==> config.mk <==
export PLATFORM = ihp-sg13g2
export DESIGN_NAME = router_merge
export DESIGN_NICKNAME = d
export VERILOG_FILES = /design/src/rtl/router_pkg.sv /design/src/rtl/rr_arbiter4.sv /design/src/rtl/router_merge.sv
export SDC_FILE = /design/constraint.sdc
export NUM_CORES = 1
export LEC_CHECK = 0
export BUFFER_PORTS_ARGS = -buffer_cell sg13g2_buf_2
export CAP_MARGIN = 15
export CORE_ASPECT_RATIO = 2
export CORE_MARGIN = 25
export CORE_UTILIZATION = 50
export DETAILED_ROUTE_END_ITERATION = 8
export PLACE_DENSITY_LB_ADDON = 0.25
export SYNTH_ARGS = -nofsm -noshare
export SYNTH_HDL_FRONTEND = slang
export SYNTH_HIERARCHICAL = 1
export SYNTH_SLANG_ARGS = --single-unit
==> constraint.sdc <==
create_clock -name clk -period 4.9 [get_ports clk]
set_input_delay 0.98 -clock clk [delete_from_list [all_inputs] [get_ports clk]]
set_output_delay 0.98 -clock clk [all_outputs]
set_load 0.01 [all_outputs]
==> src/rtl/router_pkg.sv <==
// router_pkg: shared port-count, address and mask types for the router/merge blocks.
package router_pkg;
   localparam int NUM_PORTS   = 4;
   localparam int PORT_ADDR_W = 2;
   typedef logic [PORT_ADDR_W-1:0] port_addr_t;
   typedef logic [NUM_PORTS-1:0]   port_mask_t;
endpackage

==> src/rtl/rr_arbiter4.sv <==
// rr_arbiter4: 4-way round-robin arbiter starting the search after `last`.
// ROUTER_MERGE_FIXED_PRIO_EN selects fixed priority (channel 0 highest) instead.
module rr_arbiter4
   import router_pkg::*;
(
   input  port_mask_t req,
   input  port_addr_t last,
   input  logic       en,
   output port_mask_t gnt,
   output port_addr_t gnt_idx,
   output logic       any_gnt
);
   port_addr_t idx;
`ifdef ROUTER_MERGE_FIXED_PRIO_EN
   logic unused_last;
   assign unused_last = ^last;
   always_comb begin
      idx     = '0;
      gnt_idx = '0;
      any_gnt = 1'b0;
      for (int k = NUM_PORTS - 1; k >= 0; k--) begin
         idx = port_addr_t'(k);
         if (en && req[idx]) begin
            gnt_idx = idx;
            any_gnt = 1'b1;
         end
      end
   end
`else
   // Scan farthest-first so the nearest requester after `last` wins.
   always_comb begin
      idx     = '0;
      gnt_idx = '0;
      any_gnt = 1'b0;
      for (int k = NUM_PORTS; k >= 1; k--) begin
         idx = last + port_addr_t'(k);
         if (en && req[idx]) begin
            gnt_idx = idx;
            any_gnt = 1'b1;
         end
      end
   end
`endif
   assign gnt = any_gnt ? port_mask_t'(1) << gnt_idx : '0;
endmodule

==> src/rtl/router_merge.sv <==
// router_merge: 4-to-1 merge with arbitration and a registered valid/ready output stage.
// ROUTER_MERGE_FIXED_PRIO_EN removes the round-robin pointer for fixed priority.
module router_merge
   import router_pkg::*;
#(
   parameter int DATA_WIDTH = 32
) (
   input  logic                  clk,
   input  logic                  resetn,
   input  logic [DATA_WIDTH-1:0] din0,
   input  logic [DATA_WIDTH-1:0] din1,
   input  logic [DATA_WIDTH-1:0] din2,
   input  logic [DATA_WIDTH-1:0] din3,
   input  logic [NUM_PORTS-1:0]  din_en,
   output logic [NUM_PORTS-1:0]  din_ready,
   output logic [DATA_WIDTH-1:0] dout,
   output logic                  dout_en,
   output logic [PORT_ADDR_W-1:0] dout_addr,
   input  logic                  dout_ready
);
   logic [DATA_WIDTH-1:0] dout_q, dout_d, sel;
   logic                  dout_en_q, dout_en_d;
   port_addr_t            addr_q, addr_d, last, gnt_idx;
   port_mask_t            gnt;
   logic                  load, any_gnt;
   // Gating with resetn keeps din_ready low for the whole reset window.
   assign load = (!dout_en_q || dout_ready) && resetn;
`ifdef ROUTER_MERGE_FIXED_PRIO_EN
   assign last = port_addr_t'(NUM_PORTS - 1);
`else
   port_addr_t last_q, last_d;
   assign last = last_q;
   always_comb last_d = any_gnt ? gnt_idx : last_q;
   always_ff @(posedge clk or negedge resetn)
      if (!resetn) last_q <= port_addr_t'(NUM_PORTS - 1);
      else         last_q <= last_d;
`endif
   rr_arbiter4 u_arb (
      .req     (din_en),
      .last    (last),
      .en      (load),
      .gnt     (gnt),
      .gnt_idx (gnt_idx),
      .any_gnt (any_gnt)
   );
   assign sel = gnt_idx == 2'd0 ? din0 :
                gnt_idx == 2'd1 ? din1 :
                gnt_idx == 2'd2 ? din2 : din3;
   always_comb begin
      dout_d    = load ? (any_gnt ? sel : '0) : dout_q;
      addr_d    = load ? (any_gnt ? gnt_idx : '0) : addr_q;
      dout_en_d = load ? any_gnt : dout_en_q;
   end
   always_ff @(posedge clk or negedge resetn)
      if (!resetn) begin
         dout_q    <= '0;
         addr_q    <= '0;
         dout_en_q <= 1'b0;
      end else begin
         dout_q    <= dout_d;
         addr_q    <= addr_d;
         dout_en_q <= dout_en_d;
      end
   assign din_ready = gnt;
   assign dout      = dout_q;
   assign dout_addr = addr_q;
   assign dout_en   = dout_en_q;
endmodule

After elaboration in Yosys (flattened, before gate mapping)

Index checks and enable logic that the tools add are counted.

$add $sub $neg: 3
Order comparisons: 4
Equal/unequal tests: 2
Shift operators: 1
Mux-type cells: 22
Reduce and logical (&&, ||, !) cells: 8

Operators by type and width:

| cell                | number |
|---|---|
| $mux 32             | 4 |
| $lt 2x3->1 const B  | 4 |
| $mux 2              | 5 |
| $bmux 1 s2          | 4 |
| $mux 1              | 8 |
| $logic_and 1x1->1   | 5 |
| $add 2x2->2 const B | 2 |
| $mux 4              | 1 |
| $shl 1x2->4 const A | 1 |
| $add 2x1->2 const B | 1 |
| $eq 2x1->1 const B  | 1 |
| $eq 2x2->1 const B  | 1 |
| $logic_not 2->1     | 1 |
| $logic_not 1->1     | 1 |
| $logic_or 1x1->1    | 1 |

Flip-flop bits (word level): 37
Output and inout bits: 39

Logic depth before layout (Yosys ltp)

Gate-level depths: netlist (run 1).

Depth in word-level cells: 13
Mapped depth: 15
Gate-level depth less buffers: 11

By module

The synthesis (run 1) kept the hierarchy.

Modules (own cells, without submodules):

| module       | instances | cells each | area an instance (um^2) | sequential area each (um^2) |
|---|---|---|---|---|
| router_merge | 1         | 162        | 4407.2                  | 1812.6 |
| rr_arbiter4  | 1         | 39         | 404.6                   | 0.0 |

Worst setup path after synthesis (run 1)

No wires, ideal clock.

Path kind: input-to-output
Start: input port dout_ready
End: output port din_ready[1]
Arrival: 1918 ps
Setup slack: 2002 ps
Cell stages on the path: 10
Cells stage by stage: o21ai_1 > buf_4 > buf_8 > inv_1 > nor2b_1 > a22oi_1 > o21ai_1 > nand2b_2 > inv_4 > and2_1

Word-level cells in the longest chain between the ends: 9
Elaborated cells between the ends (all ways): 16

RTL lines:

| element               | line               | source |
|---|---|---|
| start, declared       | router_merge.sv:19 | `input logic dout_ready` |
| $logic_or 1x1->1 (*)  | router_merge.sv:27 | `assign load = (!dout_en_q \|\| dout_ready) && resetn;` |
| $logic_and 1x1->1 (*) | router_merge.sv:27 |  |
| via load              | router_merge.sv:25 | `logic load, any_gnt;` |
| $logic_and 1x1->1     | rr_arbiter4.sv:37  | `if (en && req[idx]) begin` |
| $mux 2 (3 in series)  | rr_arbiter4.sv:37  |  |
| $mux 2 (*)            | rr_arbiter4.sv:37  |  |
| via gnt_idx[0]        | router_merge.sv:23 | `port_addr_t addr_q, addr_d, last, gnt_idx;` |
| $shl 1x2->4 (*)       | rr_arbiter4.sv:44  | `assign gnt = any_gnt ? port_mask_t'(1) << gnt_idx : '0;` |
| $mux 4 (*)            | rr_arbiter4.sv:44  |  |
| end, declared         | router_merge.sv:15 | `output logic [NUM_PORTS-1:0] din_ready,` |

Mark *: on every way through the listed nets, which the timed path passes. The rest lies on a longest branch.

Worst setup path after layout (run 1)

Start: input port resetn
End: output port din_ready[1]

Word-level cells in the longest chain between the ends: 8
Elaborated cells between the ends (all ways): 15

RTL lines:

| element               | line               | source |
|---|---|---|
| start, declared       | router_merge.sv:9  | `input logic resetn,` |
| $logic_and 1x1->1 (*) | router_merge.sv:27 |  |
| via load              | router_merge.sv:25 |  |
| $logic_and 1x1->1     | rr_arbiter4.sv:37  |  |
| $mux 2 (3 in series)  | rr_arbiter4.sv:37  |  |
| $mux 2 (*)            | rr_arbiter4.sv:37  |  |
| via gnt_idx[0]        | router_merge.sv:23 |  |
| $shl 1x2->4 (*)       | rr_arbiter4.sv:44  |  |
| $mux 4 (*)            | rr_arbiter4.sv:44  |  |

Marks and branches as above.

==> impl_results.md, run 1 <==
- Status: finished, final reports clean
- Compound-gate portion of the synthesized area: 0.0230
- Most frequent cells in the layout: 173 x buf_2, 39 x mux2_1, 37 x dfrbpq_1
- Wl on Metal2: around 8000 um
- Core Region: between 9000 and 10000 um^2
- Sink Count: 37
- Max Cap Viol: 0
- Antenna Violating Nets Remaining: 0
- Final Hold Viols: 0
- Post-CTS Resized: 0
- Synthesized area: between 4000 and 5000 um^2
- Crit Path Max Fanout: 8
- Die X: roughly 120 um
- Vias in the first global route: approximately 2200
- Simple-Gate Fraction of Synth Area: 0.104
- Setup WS pre-CTS: roughly 1.4 ns
- Buf+Inv Stages, Crit Path: 6
- CTS clk-pin slew, worst paths: approximately 0.04 ns
- Clock network power share: 0.137
- XOR/XNOR Fraction of Synth Area: 0
- Worst-Margin Slew: 0.378 ns
- P per Cell Area: around 160 nW/um^2
- Initial antenna violation count: 0
- Total gr overflow: 0
- Crit Path Class: in2out
- Critical path data required time: around 3.9 ns
- Maximum vdd drop: around 1500 uV
- Port Buffers: about 170
- FMAX: roughly 280 MHz
- Crit Reg-Reg Endpoint: dout[24]
- CP endpoint kind: primary output
- Post-Route WL: ~13000 um
- GP Congestion: just over 0.6
- Worst skew pair latency: 0.22 ns
- N_diodes: 0
- CTS root buf: buf_4
- First-pass GRT wire length: roughly 19000 um
- Synth unique cells: 23
- Routed wl Metal4: 281 um
- Worst Skew: 0.00352 ns
- TNS Setup: 0 ns
- Slowest cell delay on critical path: ~0.28 ns
- Sw frac: 0.221
- Reg2reg setup slack: around 2.2 ns
- Comb pwr share: 0.347
- Most common cell after layout, fill and taps aside: buf_2
- Seq/Total Area, Yosys: 0.377
- Endpoints failing setup: 0
- Cell-internal power: between 0.0007 and 0.0008 W
- Filler cell count: 450
- Crit path max-delay family: buffers and inverters
- Nets: 530
- DP HPWL: 12000 um
- Critical path's slowest cell: buf_1
- Data arrival, critical path: roughly 2.6 ns
- H-tree depth: 3
- Tot GR Track Use: 0.0810
- TAP cells: 0
- WP depth: 12
- Initial DRT Pass Iterations: 4
- CTS tree: done
- Layout cell share with drive strength beyond 1: 0.465
- DR iter-0 viols: 91
- Sw Pwr: about 0.00022 W
- Largest net degree at the start of global routing: 9
- Unrepaired setup endpoints after global routing: no
- Max-fanout violation count: 0
- Post-CTS Hold Buffers: 0
- Area growth syn-to-layout: 31.4%
- Worst R2R Path Depth: 15
- Crit path launch: resetn
- Avg Inst Size Synth: 23.9 um^2
- Multiplexer area fraction after synthesis: 0.400
- P_leak: around 240 nW
- Slew margin rel.: 0.849
- Maximum clock path buffer count: 2
- Setup crit start kind: input pin
- DRC: 0
- Pins Over Slew Limit: 0
- Setup Fix Bufs, Post-CTS: 0
- Num CTS Buffers: 9
- Total number of vias: about 2200
- Syn Nets: 336
- Sequential power share: 0.516
- Yosys warning count: 4
- Initial Utilization: 0.515
- Worst hold-check path type: reg2reg
- Routed len/inst: roughly 34 um
- # IOs: approximately 170
- Via/cell ratio: around 5.4
- Cell Chain, Critical Path: buf_2, o21ai_1, buf_1, inv_1, nor2b_1, a22oi_1, o21ai_1, nand2b_2, inv_4, buf_1, and2_1, buf_2
- CP endpoint: din_ready[1]
- Metal3 WL post-DR: between 5000 and 6000 um
- FF-to-FF Start: dout_en
- Tmin final: about 3.5 ns
- Cells after synthesis: between 200 and 250
- Period utilisation layout: 0.721
- Main combinational cell family by area after synthesis: multiplexers
- Final setup margin: 1.37 ns
- Row count: 36
- Synth Register Bits: 37
- Chip height: 189 um
- Die area: approximately 23000 um^2
## worst min path at each step
stage	from	to	slack (ns)	cells after the start
floorplan	last[0]	last[0]	0.29	2
global placement	last[1]	last[1]	0.30	2
detailed placement	dout[11]	dout[11]	0.31	1
CTS	last[1]	last[1]	0.32	2
global route	dout[9]	dout[9]	0.33	1
finish	last[1]	last[1]	0.31	2
## power by group through the flow
stage / combinational (W) / sequential, W / clock, W
2_1_floorplan: 0.000243 / 0.000526 / 0
3_3_place_gp: 0.000343 / 0.000519 / 0
3_5_place_dp: 0.000349 / 0.000519 / 0
4_1_cts: 0.000349 / 0.000515 / 0.000139
5_1_grt: 0.000371 / 0.000519 / 0.000151
6_report: 0.000345 / 0.000513 / 0.000136
## through the flow
step                power [W]  hold slack (ns)   util  instance area (um^2)  instances
CTS                   0.00100            0.321  0.677                  6320        396
floorplan            0.000769            0.294      -                  4810        201
global route          0.00104            0.328  0.677                  6320        396
global placement     0.000861            0.305  0.661                  6180        384
detailed placement   0.000868            0.309  0.661                  6180        384
finish               0.000994            0.313  0.677                  6320        396
## synth_stat cells
master,number,area share
buf_2,1,0.0019
and2_1,36,0.068
nor2b_1,2,0.0038
buf_4,8,0.024
mux4_1,32,0.25
o21ai_1,7,0.013
inv_4,1,0.0023
buf_8,4,0.020
buf_16,4,0.038
nor2_1,4,0.0060
a22oi_1,1,0.0023
inv_1,9,0.010
a21oi_1,4,0.0075
or2_1,1,0.0019
and3_1,1,0.0026
mux2_1,39,0.15
nand4_1,1,0.0023
nand3_1,4,0.0075
nand2b_2,1,0.0030
nor4_1,1,0.0023
nand2_1,1,0.0015
nand3b_1,2,0.0053
dfrbpq_1,37,0.38
## per-layer routing
| metal | track usage | up-vias | part of all wire |
|---|---|---|---|
| Metal1 | - | 1197 | - |
| Metal2 | 0.223 | 911 | 0.58 |
| Metal3 | 0.111 | 47 | 0.40 |
| Metal4 | 0.00247 | 0 | 0.021 |
| Metal5 | 0 | - | 0 |
## kinds of logic (layout without fill, tap and decap cells)
group | after synthesis | in the layout
and+or+nand+nor | 54 | 54
DFF | 37 | 37
AOI/OAI and AO/OA | 12 | 12
buffers and inverters | 27 | 222
muxes | 71 | 71
## state kept, by name, summed over array words and instances (netlist names)
signal and count:
last 2, dout 32, dout_en 1, dout_addr 2
## area by class of cell
cell class / instances / area, um^2 / area share
Clock buffer: 9 / 131 / 0.0207
Inverter: 10 / 59.9 / 0.00947
Clock inverter: 3 / 16.3 / 0.00258
Sequential cell: 37 / 1810 / 0.287
Timing Repair Buffer: 200 / 1770 / 0.279
Multi-Input combinational cell: 137 / 2540 / 0.401
## worst reg2reg max path, stage by stage (launching register included)
cell and delay [ns]:
dfrbpq_1 0.21, inv_1 0.04, o21ai_1 0.08, buf_1 0.21
inv_1 0.15, nor2b_1 0.11, a22oi_1 0.12, o21ai_1 0.09
nand2b_2 0.15, inv_4 0.04, buf_1 0.28, buf_1 0.27
buf_1 0.36, mux4_1 0.32, and2_1 0.08, mux2_1 0.10
(Power assumes the default switching activity.)
==> run 2, diff against run 1 <==
- CORE_UTILIZATION: 50 -> 42
- clock period: 4.9 -> 2.86 ns (I/O delays scaled with it)
==> run 2 against run 1 <==
Compared with the run above: register-to-register slack worse by 1.3 ns; die area up 12%; flip-flop and latch count unchanged; routed wire length up 3.3%; critical path type unchanged; critical endpoint unchanged; largest cell class unchanged; largest power group unchanged; highest routed layer unchanged.
==> impl_results.md, run 2 (synthesis results as in run 1) <==
- Most frequent cells in the layout: 173 x buf_2, 39 x mux2_1, 37 x dfrbpq_1
- Sequential cell area: 1810 um^2
- Total gr overflow: 0
- P_leak: about 330 nW
- # IOs: ~170
- Nets: ~530
- Die X: between 100 and 150 um
- N_diodes: 0
- Tot GR Track Use: 0.0744
- Crit Path Max Fanout: 8
- Worst R2R Path Depth: 11
- Die area: roughly 25000 um^2
- First-pass GRT wire length: slightly below 20000 um
- CTS tree: done
- Max-fanout violation count: 0
- Post-CTS Hold Buffers: 0
- Wl on Metal2: a little under 8000 um
- Sink Count: 37
- Post-CTS Resized: 0
- Status: finished, final reports clean
- Vias in the first global route: 2362
- Worst Skew: slightly below 0.002 ns
- Total number of vias: 2200
- CP endpoint: din_ready[1]
- Setup crit start kind: input pin
- DR iter-0 viols: 94
- TNS Setup: 0 ns
- Critical path data required time: 2.29 ns
- Initial Utilization: 0.436
- Chip height: around 200 um
- Most common cell after layout, fill and taps aside: buf_2
- CTS root buf: buf_8
- Initial DRT Pass Iterations: 4
- CTS clk-pin slew, worst paths: roughly 0.030 ns
- Initial antenna violation count: 0
- H-tree depth: 3
- Port Buffers: around 170
- Core Region: about 11000 um^2
- Row count: 39
- Layout cell share with drive strength beyond 1: 0.461
- Period utilisation layout: 0.809
- CP endpoint kind: primary output
- Post-Route WL: between 10000 and 15000 um
- Crit Path Class: in2out
- Maximum clock path buffer count: 2
- Via/cell ratio: 5.51
- Metal3 WL post-DR: 6080 um
- Filler cell count: slightly above 600
- Post-Layout Cell Count: 399
- Slew margin rel.: 0.855
- DRC: 0
- DP HPWL: approximately 12000 um
- Worst hold-check path type: reg2reg
- GP Congestion: 0.621
- Routed len/inst: 34.9 um
- FMAX: between 400 and 500 MHz
- Antenna Violating Nets Remaining: 0
- FF-to-FF Start: last[1]
- Largest register FFs: 32
- Area growth syn-to-layout: 33.6%
- Tmin final: 2.31 ns
- Worst-Margin Slew: 0.362 ns
- Setup Fix Bufs, Post-CTS: 0
- Data arrival, critical path: ~1.7 ns
- Crit Reg-Reg Endpoint: dout[24]
- Reg2reg setup slack: slightly above 0.9 ns
- Largest net degree at the start of global routing: 9
- Unrepaired setup endpoints after global routing: no
- Multi-input logic area: 2540 um^2
- TAP cells: 0
- Maximum vdd drop: ~2300 uV
- Crit path launch: dout_ready
- Endpoints failing setup: 0
- Worst skew pair latency: 0.17 ns
- Max Cap Viol: 0
- P per Cell Area: between 200 and 300 nW/um^2
- Cells after DPL: roughly 390
- Num CTS Buffers: 9
- Final Hold Viols: 0
- Routed wl Metal4: approximately 120 um
- Pins Over Slew Limit: 0
## run 2: cell count changes in the layout (fill, tap and decap cells not counted), sizes merged
cell	delta
buf	+3
## run 2: cell type report
type | instances | area share
Timing Repair Buffer | 203 | 0.278
Inverter | 10 | 0.00932
Sequential cell | 37 | 0.282
Multi-Input combinational cell | 137 | 0.395
Clock inverter | 3 | 0.00254
Clock buffer | 9 | 0.0330
## run 2: report_power, final
group | switching (W) | internal [W]
combinational | 0.000232 | 0.000365
sequential | 0.0000342 | 0.000846
clock | 0.000134 | 0.000233
## run 2: layer usage
layer | global-route usage | part of all wire | up-vias
Metal2 | 0.195 | 0.56 | 959
Metal5 | 0 | 0 | -
Metal3 | 0.113 | 0.44 | 35
Metal4 | 0 | 0.0088 | 0
Metal1 | - | - | 1206
## run 2: critical path: stages
cell      delay, ns
buf_2          0.06
o21ai_1        0.13
inv_1          0.13
nor2b_1        0.10
a22oi_1        0.12
o21ai_1        0.08
nand2b_2       0.14
inv_4          0.06
buf_1          0.15
and2_1         0.12
buf_2          0.08
## run 2: worst min path at each step
| stage | start | to | slack (ns) | cells after the start |
|---|---|---|---|---|
| 4_1_cts | dout[9] | dout[9] | 0.32 | 1 |
| 6_report | dout[9] | dout[9] | 0.31 | 1 |
| 5_1_grt | dout[8] | dout[8] | 0.32 | 1 |
| 3_5_place_dp | dout[9] | dout[9] | 0.31 | 1 |
| 2_1_floorplan | last[0] | last[0] | 0.29 | 2 |
| 3_3_place_gp | dout[1] | dout[1] | 0.31 | 1 |
## run 2: stage by stage
| step | hold slack (ns) | total power [W] | util | instance area [um^2] | setup slack (ns) |
|---|---|---|---|---|---|
| floorplan | 0.294 | 0.00132 | - | 4810 | 0.778 |
| global placement | 0.309 | 0.00148 | 0.561 | 6200 | 0.600 |
| detailed placement | 0.311 | 0.00149 | 0.561 | 6200 | 0.519 |
| CTS | 0.318 | 0.00186 | 0.582 | 6430 | 0.536 |
| global route | 0.322 | 0.00193 | 0.582 | 6430 | 0.444 |
| finish | 0.314 | 0.00185 | 0.582 | 6430 | 0.548 |
